File: src/rtl/rv_muldiv_pkg.sv
`default_nettype none
// ============================================================================
// Module : rv_muldiv_pkg
// Brief  : Shared pipeline types for the M-extension multiply/divide unit.
// Rev    : 1.0 initial release
// ============================================================================
package rv_muldiv_pkg;

    typedef enum logic [2:0] {
        MD_MUL    = 3'd0,
        MD_MULH   = 3'd1,
        MD_MULHSU = 3'd2,
        MD_MULHU  = 3'd3,
        MD_DIV    = 3'd4,
        MD_DIVU   = 3'd5,
        MD_REM    = 3'd6,
        MD_REMU   = 3'd7
    } md_op_e;

    typedef struct packed {
        logic is_alu;
        logic is_muldiv;
        logic is_load;
        logic is_store;
        logic is_branch;
    } control_t;

    localparam logic [6:0] MD_FUNCT7 = 7'b0000001;

    localparam logic [1:0] ST_IDLE  = 2'd0;
    localparam logic [1:0] ST_CALC  = 2'd1;
    localparam logic [1:0] ST_FIXUP = 2'd2;
    localparam logic [1:0] ST_DONE  = 2'd3;

    function automatic logic md_signed_a(input md_op_e op);
        return op inside {MD_MULH, MD_MULHSU, MD_DIV, MD_REM};
    endfunction

    function automatic logic md_signed_b(input md_op_e op);
        return op inside {MD_MULH, MD_DIV, MD_REM};
    endfunction

endpackage
`default_nettype wire

File: src/rtl/rv_muldiv_unit_div_step.sv
`default_nettype none
// ============================================================================
// Module : rv_div_restoring_step
// Brief  : One combinational restoring-division step (one quotient bit).
// Rev    : 1.0 initial release
// ============================================================================
module rv_div_restoring_step #(
    parameter int XLEN = 32
) (
    input  logic [XLEN:0]   rem_i,
    input  logic [XLEN-1:0] quo_i,
    input  logic [XLEN-1:0] divisor_i,
    output logic [XLEN:0]   rem_o,
    output logic [XLEN-1:0] quo_o
);

    logic [XLEN:0] w_shifted;
    logic [XLEN:0] w_diff;

    // Dividend bits stream out of the top of quo while quotient bits enter below.
    assign w_shifted = {rem_i[XLEN-1:0], quo_i[XLEN-1]};
    assign w_diff    = w_shifted - {1'b0, divisor_i};

    always_comb begin
        if (!w_diff[XLEN]) begin
            rem_o = w_diff;
            quo_o = {quo_i[XLEN-2:0], 1'b1};
        end else begin
            rem_o = w_shifted;
            quo_o = {quo_i[XLEN-2:0], 1'b0};
        end
    end

endmodule
`default_nettype wire

File: src/rtl/rv_muldiv_unit.sv
`default_nettype none
// ============================================================================
// Module : rv_muldiv_unit
// Brief  : RV32M/RV64M multiply/divide unit with tagged valid/ready response.
// Rev    : 1.0 initial release
// ============================================================================
module rv_muldiv_unit
    import rv_muldiv_pkg::*;
#(
    parameter int XLEN     = 32,
    parameter int TAG_W    = 5,
    parameter int MUL_FAST = 0
) (
    input  logic             clk,
    input  logic             rst,
    input  logic             req_valid,
    output logic             req_ready,
    input  logic [2:0]       req_op,
    input  logic [XLEN-1:0]  req_a,
    input  logic [XLEN-1:0]  req_b,
    input  logic [TAG_W-1:0] req_tag,
    input  logic             kill,
    output logic             resp_valid,
    input  logic             resp_ready,
    output logic [XLEN-1:0]  resp_data,
    output logic [TAG_W-1:0] resp_tag,
    output logic             busy
);

    localparam int CNT_W = $clog2(XLEN);

    logic [1:0]        state_q, state_d;
    logic [CNT_W-1:0]  cnt_q;
    md_op_e            op_q;
    logic [TAG_W-1:0]  tag_q;
    logic              neg_q;
    logic [XLEN-1:0]   opnd_q;
    logic [2*XLEN-1:0] acc_q;
    logic [XLEN:0]     rem_q;
    logic [XLEN-1:0]   res_q;

    md_op_e            w_op;
    logic              w_accept;
    logic              w_a_neg, w_b_neg, w_is_div, w_is_rem, w_neg;
    logic [XLEN-1:0]   w_abs_a, w_abs_b;
    logic              w_b_zero, w_ovf, w_fast;
    logic [XLEN-1:0]   w_fast_res, w_mul_fast_res, w_fix_res;
    logic [XLEN:0]     w_mul_sum;
    logic [2*XLEN-1:0] w_acc_mul_nxt, w_prod_s;
    logic [XLEN:0]     w_rem_nxt;
    logic [XLEN-1:0]   w_quo_nxt, w_quo_s, w_rem_s;

    assign w_op     = md_op_e'(req_op);
    assign w_accept = req_valid && req_ready;
    assign w_a_neg  = md_signed_a(w_op) && req_a[XLEN-1];
    assign w_b_neg  = md_signed_b(w_op) && req_b[XLEN-1];
    assign w_abs_a  = w_a_neg ? -req_a : req_a;
    assign w_abs_b  = w_b_neg ? -req_b : req_b;
    assign w_is_div = req_op[2];
    assign w_is_rem = req_op[2] && req_op[1];
    // Remainder follows the dividend sign; products and quotients follow a^b.
    assign w_neg    = w_is_rem ? w_a_neg : (w_a_neg ^ w_b_neg);
    assign w_b_zero = (req_b == '0);
    assign w_ovf    = (w_op == MD_DIV || w_op == MD_REM) &&
                      (req_a == {1'b1, {(XLEN-1){1'b0}}}) && (req_b == '1);

    generate
        if (MUL_FAST != 0) begin : g_mul_fast
            logic [2*XLEN-1:0] w_prod, w_prod_fs;
            assign w_prod         = {{XLEN{1'b0}}, w_abs_a} * {{XLEN{1'b0}}, w_abs_b};
            assign w_prod_fs      = w_neg ? -w_prod : w_prod;
            assign w_mul_fast_res = (w_op == MD_MUL) ? w_prod_fs[XLEN-1:0]
                                                     : w_prod_fs[2*XLEN-1:XLEN];
        end else begin : g_mul_iter
            assign w_mul_fast_res = '0;
        end
    endgenerate

    assign w_fast = w_is_div ? (w_b_zero || w_ovf) : (MUL_FAST != 0);

    always_comb begin
        w_fast_res = w_mul_fast_res;
        if (w_is_div) begin
            if (w_b_zero)
                w_fast_res = w_is_rem ? req_a : '1;
            else
                w_fast_res = w_is_rem ? '0 : req_a;
        end
    end

    // Shift-add: acc = {partial product, remaining multiplier bits}.
    assign w_mul_sum     = {1'b0, acc_q[2*XLEN-1:XLEN]} +
                           (acc_q[0] ? {1'b0, opnd_q} : {(XLEN+1){1'b0}});
    assign w_acc_mul_nxt = {w_mul_sum, acc_q[XLEN-1:1]};

    rv_div_restoring_step #(.XLEN(XLEN)) u_div_step (
        .rem_i     (rem_q),
        .quo_i     (acc_q[XLEN-1:0]),
        .divisor_i (opnd_q),
        .rem_o     (w_rem_nxt),
        .quo_o     (w_quo_nxt)
    );

    assign w_prod_s = neg_q ? -acc_q : acc_q;
    assign w_quo_s  = neg_q ? -acc_q[XLEN-1:0] : acc_q[XLEN-1:0];
    assign w_rem_s  = neg_q ? -rem_q[XLEN-1:0] : rem_q[XLEN-1:0];

    always_comb begin
        if (op_q[2])
            w_fix_res = op_q[1] ? w_rem_s : w_quo_s;
        else if (op_q == MD_MUL)
            w_fix_res = w_prod_s[XLEN-1:0];
        else
            w_fix_res = w_prod_s[2*XLEN-1:XLEN];
    end

    always_ff @(posedge clk or posedge rst) begin
        if (rst)
            state_q <= ST_IDLE;
        else
            state_q <= state_d;
    end

    always_comb begin
        state_d = state_q;
        case (state_q)
            ST_IDLE:  if (w_accept) state_d = w_fast ? ST_DONE : ST_CALC;
            ST_CALC:  if (cnt_q == '0) state_d = ST_FIXUP;
            ST_FIXUP: state_d = ST_DONE;
            ST_DONE:  if (resp_ready) state_d = ST_IDLE;
            default:  state_d = ST_IDLE;
        endcase
        if (kill)
            state_d = ST_IDLE;
    end

    always_comb begin
        req_ready  = (state_q == ST_IDLE) && !kill;
        resp_valid = (state_q == ST_DONE);
        busy       = (state_q != ST_IDLE);
    end

    always_ff @(posedge clk or posedge rst) begin
        if (rst) begin
            cnt_q  <= '0;
            op_q   <= MD_MUL;
            tag_q  <= '0;
            neg_q  <= 1'b0;
            opnd_q <= '0;
            acc_q  <= '0;
            rem_q  <= '0;
            res_q  <= '0;
        end else if (w_accept) begin
            cnt_q  <= CNT_W'(XLEN-1);
            op_q   <= w_op;
            tag_q  <= req_tag;
            neg_q  <= w_neg;
            opnd_q <= w_is_div ? w_abs_b : w_abs_a;
            acc_q  <= {{XLEN{1'b0}}, (w_is_div ? w_abs_a : w_abs_b)};
            rem_q  <= '0;
            if (w_fast)
                res_q <= w_fast_res;
        end else if (state_q == ST_CALC) begin
            cnt_q <= cnt_q - 1'b1;
            if (op_q[2]) begin
                rem_q               <= w_rem_nxt;
                acc_q[XLEN-1:0]     <= w_quo_nxt;
            end else begin
                acc_q <= w_acc_mul_nxt;
            end
        end else if (state_q == ST_FIXUP) begin
            res_q <= w_fix_res;
        end
    end

    assign resp_data = res_q;
    assign resp_tag  = tag_q;

endmodule
`default_nettype wire

File: config.mk
export PLATFORM = asap7
export DESIGN_NAME = rv_muldiv_unit
export DESIGN_NICKNAME = d
export VERILOG_FILES = /design/src/rtl/rv_muldiv_pkg.sv /design/src/rtl/rv_muldiv_unit_div_step.sv /design/src/rtl/rv_muldiv_unit.sv
export SDC_FILE = /design/constraint.sdc
export NUM_CORES = 1
export LEC_CHECK = 0
export BUFFER_PORTS_ARGS = -buffer_cell BUFx2_ASAP7_75t_R
export CORE_MARGIN = 3
export CORE_UTILIZATION = 45
export CORNER = TC
export DETAILED_ROUTE_END_ITERATION = 8
export PLACE_DENSITY = 0.7
export RECOVER_POWER = 50
export SLEW_MARGIN = 20
export SYNTH_ARGS = -nofsm -noshare
export SYNTH_HDL_FRONTEND = slang
export SYNTH_HIERARCHICAL = 1
export SYNTH_MINIMUM_KEEP_SIZE = 0
export SYNTH_SLANG_ARGS = --single-unit
export TNS_END_PERCENT = 30
File: constraint.sdc
# times in ps, capacitances in fF
create_clock -name clk -period 1450 [get_ports clk]
set_clock_uncertainty 10 [all_clocks]
set_input_delay 72.5 -clock clk [delete_from_list [all_inputs] [get_ports clk]]
set_output_delay 72.5 -clock clk [all_outputs]
set_load 1 [all_outputs]
==> results of run 1 <==
-- layer usage --
metal  part of all wire  global-route usage  wire length (um)
M6              0.00042                   0                 4
M5                0.040              0.0292               377
M3                 0.49               0.220              4620
M7                    0                   0                 0
M2                 0.31               0.229              2950
M4                 0.16              0.0422              1480
-- cell usage in the layout (no fill, tap or decap), types with 9 or more instances in the layout --
cell type / instances
OA21x2: 116
OA22x2: 14
AO31x2: 11
OR3x1: 79
XNOR2x1: 25
AOI211x1: 10
OA222x2: 18
TIEHIx1: 176
AO221x1: 40
BUFx2: 121
AO21x1: 218
DFFASRHQNx1: 176
AO22x1: 9
AND4x1: 73
BUFx3: 12
AND3x1: 110
XOR2x2: 35
AND2x2: 171
OR4x1: 21
AOI21x1: 54
AND5x1: 22
OAI22x1: 31
NOR2x1: 64
AO32x1: 66
BUFx16f: 18
NAND2x1: 123
MAJx2: 72
OAI21x1: 46
OR2x2: 62
OA211x2: 71
XNOR2x2: 210
INVx1: 227
-- where the power goes --
part	internal (W)	leakage (nW)	switching [W]
combinational	0.000369	209	0.000384
sequential	0.000193	29.9	0.0000859
clock	0.0000902	11.1	0.0000753
-- registers in the layout (all words and copies together) (netlist names) --
| name | flops |
|---|---|
| state_q | 2 |
| resp_data | 32 |
| neg_q | 1 |
| cnt_q | 5 |
| resp_tag | 5 |
| rem_q | 32 |
| opnd_q | 32 |
| op_q | 3 |
| acc_q | 64 |
-- metrics by stage --
stage	util	instances	power (W)	worst slack, ps	cell area [sq um]
after floorplan	-	2601	0.000904	795	307
after global placement	0.473	2773	0.00101	837	309
after detailed placement	0.473	2773	0.00101	834	309
after CTS	0.487	2806	0.00118	830	317
after global routing	0.488	2810	0.00122	809	318
final	0.488	2810	0.00120	819	318
-- tightest hold or removal path, stage by stage --
cell and delay (ps):
BUFx2 15, OR2x2 22, OA21x2 16
-- worst paths after layout --
kind	start	end	slack (ps)	depth (start not counted)
setup reg to reg	acc_q[31]$_DFFE_PP0P_	acc_q[0]$_DFFE_PP0P_	819	14
min in group asynchronous	rst	rem_q[31]$_DFFE_PP0P_	105	2
hold / removal	req_tag[2]	resp_tag[2]$_DFFE_PP0P_	9	3
hold reg to reg	resp_data[21]$_DFFE_PP0P_	resp_data[21]$_DFFE_PP0P_	46	1
setup / recovery	acc_q[31]$_DFFE_PP0P_	acc_q[0]$_DFFE_PP0P_	819	14
max in group asynchronous	rst	acc_q[14]$_DFFE_PP0P_	952	5
-- layout make-up --
cell class | count | area (sq um) | share of cell area
timing repair buffer | 137 | 10.8 | 0.0340
tap | 236 | 6.88 | 0.0216
clock buffer | 19 | 5.69 | 0.0179
tie | 176 | 7.70 | 0.0242
multi-input combinational | 1824 | 207 | 0.652
sequential | 176 | 66.7 | 0.210
clock inverter | 13 | 2.99 | 0.00939
inverter | 229 | 10.0 | 0.0316
-- what timing repair did --
item / in CTS / in global routing
hold buffers: 1 / 0
setup endpoints to repair: 0 / 0
endpoints found under the hold margin: 1 / 0
==> flow_metrics.py, run 1 <==
metrics = {
    "worst_setup_path": {
        "critical_path_class": "flip-flop to flip-flop",
        "crit_required_ps": 1503,
        "start_kind": "flip-flop",
        "slowest_delay_ps": 81,
        "worstPathArrival_ps": 684,
        "cp_top_family": "simple AND/OR/NAND/NOR gates",
        "worstPathMaxFanout": 28,
        "worst_path_max_delay_cell": "DFFASRHQNx1",
        "worst-path-buf-inv": 2,
        "worstSetupEndpointType": "flip-flop",
        "crit_path_cell_trace": "INVx1 -> NOR2x1 -> FAx1 -> MAJx2 -> OA211x2 -> OR4x1 -> AND4x2 -> OA211x2 -> OR3x2 -> INVx2 -> AND2x2 -> AO221x1 -> AO221x1 -> OA21x2",
    },
    "sta": {
        "drv_slew": 51,
        "worst_slew_pin_slew_ps": 475,
        "finalSetupViolCount": 0,
        "period_share": 0.435,
        "fmax_mhz": 1580,
        "whs_ps": 8.59,
        "relSlewSlack": -0.486,
        "period_needed_ps": 631,
        "hold_viol_final": 0,
        "rsz0062_at_grt": "no",
        "totalNegativeSetupSlack_ps": 0,
    },
    "synth": {
        "synth_area_sq_um": 299,
        "yosysWarnings": 33,
        "synth_area_per_cell_sq_um": 0.123,
        "netlist_instances": 2426,
    },
    "route": {
        "drc": 0,
        "wl_per_cell_um": 3.35,
        "first_iter_violations": 701,
        "ant_nets": 0,
        "wl_um": 9430,
        "drtPass1Iterations": 5,
        "routed_via_density": 9.06,
        "vias": 25500,
    },
    "die": {
        "ios": 117,
        "coreArea_sq_um": 652,
        "dieArea_sq_um": 1010,
        "num_rows": 94,
        "die_height_um": 31.8,
        "initial_core_util": 0.458,
        "die_w_um": 31.8,
    },
    "cts": {
        "cts_tree": "built",
        "clock_latency_ps": 91,
        "clockBufferDepth": 2,
        "clkSinkCount": 176,
        "post_cts_resized": 0,
        "cts-root-buf": "BUFx8",
        "cts_setup_buffers": 0,
        "cts.clk_slew.worst_paths_ps": 19,
        "h-tree-depth": 4,
        "cts-buffers-inserted": 17,
    },
    "finish": {
        "fillers": 3212,
        "antenna_cells": 0,
        "syn2layout_area_growth_pct": 6.41,
        "nNetsFinal": 2640,
        "drive_above_1_share": 0.381,
    },
    "hold_path": {
        "holdCritPathClass": "input pin to flip-flop",
    },
    "power_and_ir_drop": {
        "p_leak_nw": 250,
        "peakVddDrop_mv": 1.40,
        "powerDensity_nw_per_um2": 3760,
    },
    "grt": {
        "grt_max_degree": 110,
        "grt_usage": 0.107,
        "grt.overflow.total": 0,
        "grt_pass1_vias": 21100,
        "grt_pass1_wl_um": 13300,
    },
    "placement": {
        "dp.final_hpwl_um": 7320,
        "finalWeightedCongestion": 0.668,
        "portBuffers": 116,
    },
    "flow_run": {
        "drv_cap": 1,
    },
    "status": {
        "status": "complete, but fails checks",
        "failed_checks": "max-capacitance violations, max-slew violations",
    },
}
Power figures use the tool's default switching activity.
==> run 2, diff against run 1 <==
Settings changed: ABC_AREA set to 1.
Clock period 1450 ps to 610 ps, I/O delays scaled along.
==> flow_metrics.py, run 2 <==
metrics = {
    "route": {
        "routed_via_density": 7.88,
        "drc": 0,
        "wl_m2_um": 3260,
        "wl_per_cell_um": 2.89,
        "wl_m3_um": 5060,
        "wl_m4_um": 1450,
        "first_iter_violations": 718,
        "ant_nets": 0,
        "top_layer_used": "M6",
        "drtPass1Iterations": 4,
        "vias": 27600,
        "wl_um": 10100,
    },
    "grt": {
        "grt_pass1_wl_um": 14500,
        "grt_pass1_vias": 23800,
        "grt_max_degree": 83,
        "grt.overflow.total": 0,
        "grt_usage": 0.106,
    },
    "power_and_ir_drop": {
        "p_leak_nw": 272,
        "peakVddDrop_mv": 4.82,
        "powerDensity_nw_per_um2": 9030,
    },
    "finish": {
        "utilization": 0.494,
        "nNetsFinal": 3315,
        "syn2layout_area_growth_pct": 8.13,
        "largest_register": "acc_q",
        "antenna_cells": 0,
        "largest_reg_flops": 64,
        "mostFrequentLayoutCells": "INVx1, NAND2x1, NOR2x1",
        "fillers": 4031,
        "multi_input_area_sq_um": 239,
        "regArea_sq_um": 66.7,
        "drive_above_1_share": 0.235,
        "layout_commonest_cell": "INVx1",
    },
    "cts": {
        "cts_tree": "built",
        "cts.clk_slew.worst_paths_ps": 18,
        "clock_latency_ps": 86,
        "h-tree-depth": 4,
        "cts-buffers-inserted": 17,
        "cts-root-buf": "BUFx8",
        "clockBufferDepth": 2,
        "cts_setup_buffers": 0,
        "post_cts_resized": 0,
        "clkSinkCount": 176,
        "holdBufCountCts": 83,
    },
    "die": {
        "die_w_um": 33.4,
        "ios": 117,
        "num_rows": 100,
        "die_height_um": 33.4,
        "dieArea_sq_um": 1110,
        "initial_core_util": 0.457,
        "coreArea_sq_um": 738,
    },
    "sta": {
        "whs_ps": 4.36,
        "period_share": 0.832,
        "period_needed_ps": 507,
        "drv_slew": 152,
        "relSlewSlack": -0.263,
        "hold_viol_final": 0,
        "worst_slew_pin_slew_ps": 404,
        "fmax_mhz": 1970,
        "totalNegativeSetupSlack_ps": 0,
        "rsz0062_at_grt": "no",
        "finalSetupViolCount": 0,
        "fin_ws_ps": 103,
    },
    "worst_setup_path": {
        "worst_r2r_startpoint": "acc_q[31]$_DFFE_PP0P_",
        "crit_path_cell_trace": "INVx1 -> NOR2x1 -> FAx1 -> INVx1 -> NOR2x1 -> OAI21x1 -> OAI21x1 -> AOI21x1 -> OAI21x1 -> NOR2x1 -> OAI21x1 -> OAI21x1 -> AO32x1",
        "r2r_slack_ps": 103,
        "worst-path-buf-inv": 2,
        "slowest_delay_ps": 84,
        "worstSetupEndpointType": "flip-flop",
        "reg2regPathDepth": 13,
        "worstPathMaxFanout": 15,
        "crit_top_cell": "OAI21x1",
        "crit_required_ps": 676,
        "worstPathArrival_ps": 574,
        "r2r-end": "rem_q[25]$_DFFE_PP0P_",
        "cp_num_cells": 13,
        "critical_path_class": "flip-flop to flip-flop",
        "endpoint": "rem_q[25]$_DFFE_PP0P_",
        "cp_top_family": "compound AO/OA/AOI/OAI gates",
        "crit_path_start": "acc_q[31]$_DFFE_PP0P_",
        "start_kind": "flip-flop",
        "worst_path_max_delay_cell": "DFFASRHQNx1",
    },
    "placement": {
        "dp.final_hpwl_um": 8270,
        "finalWeightedCongestion": 0.644,
        "dp_slack_ps": 112,
        "portBuffers": 116,
    },
    "flow_run": {
        "drv_cap": 0,
    },
    "hold_path": {
        "holdCritPathClass": "input pin to flip-flop",
    },
    "synth": {
        "netlist_instances": 2979,
        "synth_area_per_cell_sq_um": 0.113,
        "yosysWarnings": 33,
        "synth_area_sq_um": 337,
    },
    "status": {
        "status": "complete, but fails checks",
        "failed_checks": "max-slew violations",
    },
}
-- run 2: where the power goes --
group / internal [W] / leakage [nW] / switching, W / total (W)
clock network: 0.000212 / 11.2 / 0.000184 / 0.000396
registers: 0.000476 / 29.5 / 0.000172 / 0.000648
logic: 0.000896 / 231 / 0.00135 / 0.00225
total: 0.00158 / 272 / 0.00171 / 0.00329
-- run 2: worst min-delay path by stage --
stage / start / end / slack [ps] / cells past startpoint
detailed placement: rst / resp_data[30]$_DFFE_PP0P_ / 42 / 2
floorplan: req_op[0] / op_q[0]$_DFFE_PP0P_ / 28 / 1
global placement: rst / resp_data[30]$_DFFE_PP0P_ / 39 / 2
CTS: req_a[14] / resp_data[14]$_DFFE_PP0P_ / 0.4 / 5
global route: req_a[9] / opnd_q[9]$_DFFE_PP0P_ / 0.5 / 3
finish: req_a[10] / opnd_q[10]$_DFFE_PP0P_ / 4 / 4
-- run 2: worst min-delay path: cells and delay by family --
kind / cells / cell delay (ps)
xor+xnor: 1 / 30
compound gates: 1 / 23
buf+inv: 1 / 17
simple gates: 1 / 12
-- run 2: per-layer routing --
layer / vias to the layer above / GRT usage
M7: - / 0
M6: 0 / 0
M5: 8 / 0.0248
M4: 213 / 0.0376
M3: 2064 / 0.222
M2: 15200 / 0.230
M1: 10100 / -
-- run 2: final cells by class --
class,instances,share of cell area
clock buffer,18,0.0151
inverter,417,0.0506
timing repair buffer,227,0.0469
tie,176,0.0211
clock inverter,14,0.00828
multi-input combinational,2221,0.655
tap,251,0.0201
sequential,176,0.183
-- run 2: stage by stage --
| step | instances | instance area, sq um | power (W) |
|---|---|---|---|
| 2_1_floorplan | 3154 | 345 | 0.00254 |
| 5_1_grt | 3500 | 365 | 0.00339 |
| 3_3_place_gp | 3385 | 350 | 0.00284 |
| 6_report | 3500 | 365 | 0.00329 |
| 4_1_cts | 3500 | 365 | 0.00326 |
| 3_5_place_dp | 3385 | 350 | 0.00285 |
==> run 3, diff against run 2 <==
Settings changed: PLACE_DENSITY 0.7 to 0.72.
Clock period 610 ps to 410 ps, I/O delays scaled along.
==> flow_metrics.py, run 3 (same netlist as run 2, synthesis figures left out) <==
metrics = {
    "placement": {
        "portBuffers": 116,
        "dp.final_hpwl_um": 8700,
        "finalWeightedCongestion": 0.650,
    },
    "route": {
        "drtPass1Iterations": 5,
        "wl_um": 10600,
        "drc": 0,
        "vias": 28900,
        "wl_m2_um": 3230,
        "wl_m4_um": 1810,
        "first_iter_violations": 715,
        "wl_m3_um": 5210,
        "routed_via_density": 7.77,
        "ant_nets": 0,
        "wl_per_cell_um": 2.85,
    },
    "cts": {
        "clock_latency_ps": 86,
        "cts_tree": "built",
        "cts-root-buf": "BUFx8",
        "clkSinkCount": 176,
        "cts-buffers-inserted": 17,
        "h-tree-depth": 4,
        "clockBufferDepth": 2,
        "cts.clk_slew.worst_paths_ps": 15,
    },
    "worst_setup_path": {
        "worst_r2r_startpoint": "acc_q[0]$_DFFE_PP0P_",
        "worstPathArrival_ps": 458,
        "cp_top_family": "simple AND/OR/NAND/NOR gates",
        "worstSetupEndpointType": "flip-flop",
        "worst-path-buf-inv": 3,
        "crit_required_ps": 463,
        "crit_path_start": "acc_q[0]$_DFFE_PP0P_",
        "worst_path_max_delay_cell": "DFFASRHQNx1",
        "crit_top_cell": "NOR2x1",
        "slowest_delay_ps": 72,
        "start_kind": "flip-flop",
        "crit_path_cell_trace": "BUFx10 -> INVx8 -> AND3x4 -> NOR2x1 -> INVx1 -> NOR2x1 -> NAND2x1 -> NOR2x1 -> AOI21x1 -> OAI21x1 -> AND2x2 -> OAI21x1",
        "worstPathMaxFanout": 34,
        "critical_path_class": "flip-flop to flip-flop",
    },
    "grt": {
        "grt.overflow.total": 0,
        "grt_usage": 0.111,
        "grt_pass1_vias": 24700,
        "grt_pass1_wl_um": 15100,
        "grt_max_degree": 68,
    },
    "die": {
        "coreArea_sq_um": 738,
        "die_w_um": 33.4,
        "die_height_um": 33.4,
        "num_rows": 100,
        "initial_core_util": 0.457,
        "dieArea_sq_um": 1110,
        "ios": 117,
    },
    "power_and_ir_drop": {
        "powerDensity_nw_per_um2": 13300,
        "power_w": 0.00512,
        "p_leak_nw": 309,
        "peakVddDrop_mv": 7.27,
    },
    "sta": {
        "rsz0062_at_grt": "yes",
        "hold_viol_final": 0,
        "period_needed_ps": 405,
        "totalNegativeSetupSlack_ps": 0,
        "whs_ps": 6.36,
        "worst_slew_pin_slew_ps": 294,
        "fmax_mhz": 2470,
        "drv_slew": 0,
        "period_share": 0.987,
        "finalSetupViolCount": 0,
        "relSlewSlack": 0.0821,
    },
    "finish": {
        "regArea_sq_um": 66.7,
        "multi_input_area_sq_um": 239,
        "mostFrequentLayoutCells": "INVx1, NAND2x1, NOR2x1",
        "syn2layout_area_growth_pct": 14.2,
        "antenna_cells": 0,
        "layout_commonest_cell": "INVx1",
        "fillers": 3970,
        "nNetsFinal": 3532,
        "drive_above_1_share": 0.295,
        "largest_register": "acc_q",
        "largest_reg_flops": 64,
    },
    "hold_path": {
        "holdCritPathClass": "input pin to flip-flop",
        "hold_start": "req_b[6]",
    },
    "flow_run": {
        "drv_cap": 0,
    },
    "status": {
        "status": "complete, no violations",
    },
}
-- run 3: cell count changes in the layout (fill, tap and decap cells not counted), sizes merged --
cell     previous run  this run
BUF               245       465
CKINVDC             6         3
INV               425       424
-- run 3: cell type report --
class	count	share of cell area
multi-input cells	2221	0.622
flip-flops and latches	176	0.173
repair buffers	444	0.0966
inverters	417	0.0493
tie cells	176	0.0200
well taps	251	0.0190
clock buffers	21	0.0159
clock inverters	10	0.00443
-- run 3: final timing paths --
| kind | endpoint | slack [ps] | cells past startpoint |
|---|---|---|---|
| setup / recovery | acc_q[58]$_DFFE_PP0P_ | 5 | 12 |
| hold / removal | acc_q[6]$_DFFE_PP0P_ | 6 | 4 |
| setup reg to reg | acc_q[58]$_DFFE_PP0P_ | 5 | 12 |
| hold reg to reg | resp_data[11]$_DFFE_PP0P_ | 50 | 1 |
| max in group asynchronous | acc_q[28]$_DFFE_PP0P_ | 235 | 6 |
| min in group asynchronous | resp_data[12]$_DFFE_PP0P_ | 40 | 6 |
-- run 3: worst register-to-register path: cells and delay by family, from the launching register on --
kind / cells / stage delay [ps]
compound gates: 3 / 46
flops: 1 / 72
buf+inv: 3 / 88
simple gates: 6 / 168
-- run 3: layer usage --
metal	part of all wire	GRT usage
M7	0	0
M3	0.49	0.229
M4	0.17	0.0510
M2	0.30	0.235
M6	0.00019	0
M5	0.032	0.0245
-- run 3: metrics by stage --
step	cells	instance area, sq um	setup slack, ps	util
after global placement	3547	366	0.621	0.496
after detailed placement	3547	366	-6.06	0.496
final	3716	385	5.15	0.522
after CTS	3704	383	1.42	0.520
after global routing	3716	385	-5.41	0.522
after floorplan	3154	345	-55.1	-
-- run 3: timing repair --
action / in CTS / in global routing
hold buffers: 125 / 1
setup buffers: 1 / 8
pin swaps: 0 / 24
cloned: 0 / 3
endpoints found under the setup margin: 34 / 43
endpoints found under the hold margin: 140 / 1
-- run 3: where the power goes --
group / leakage, nW / switching, W / internal (W)
combinational: 269 / 0.00213 / 0.00148
clock: 11.0 / 0.000251 / 0.000332
sequential: 29.5 / 0.000214 / 0.000709
total: 309 / 0.00259 / 0.00253
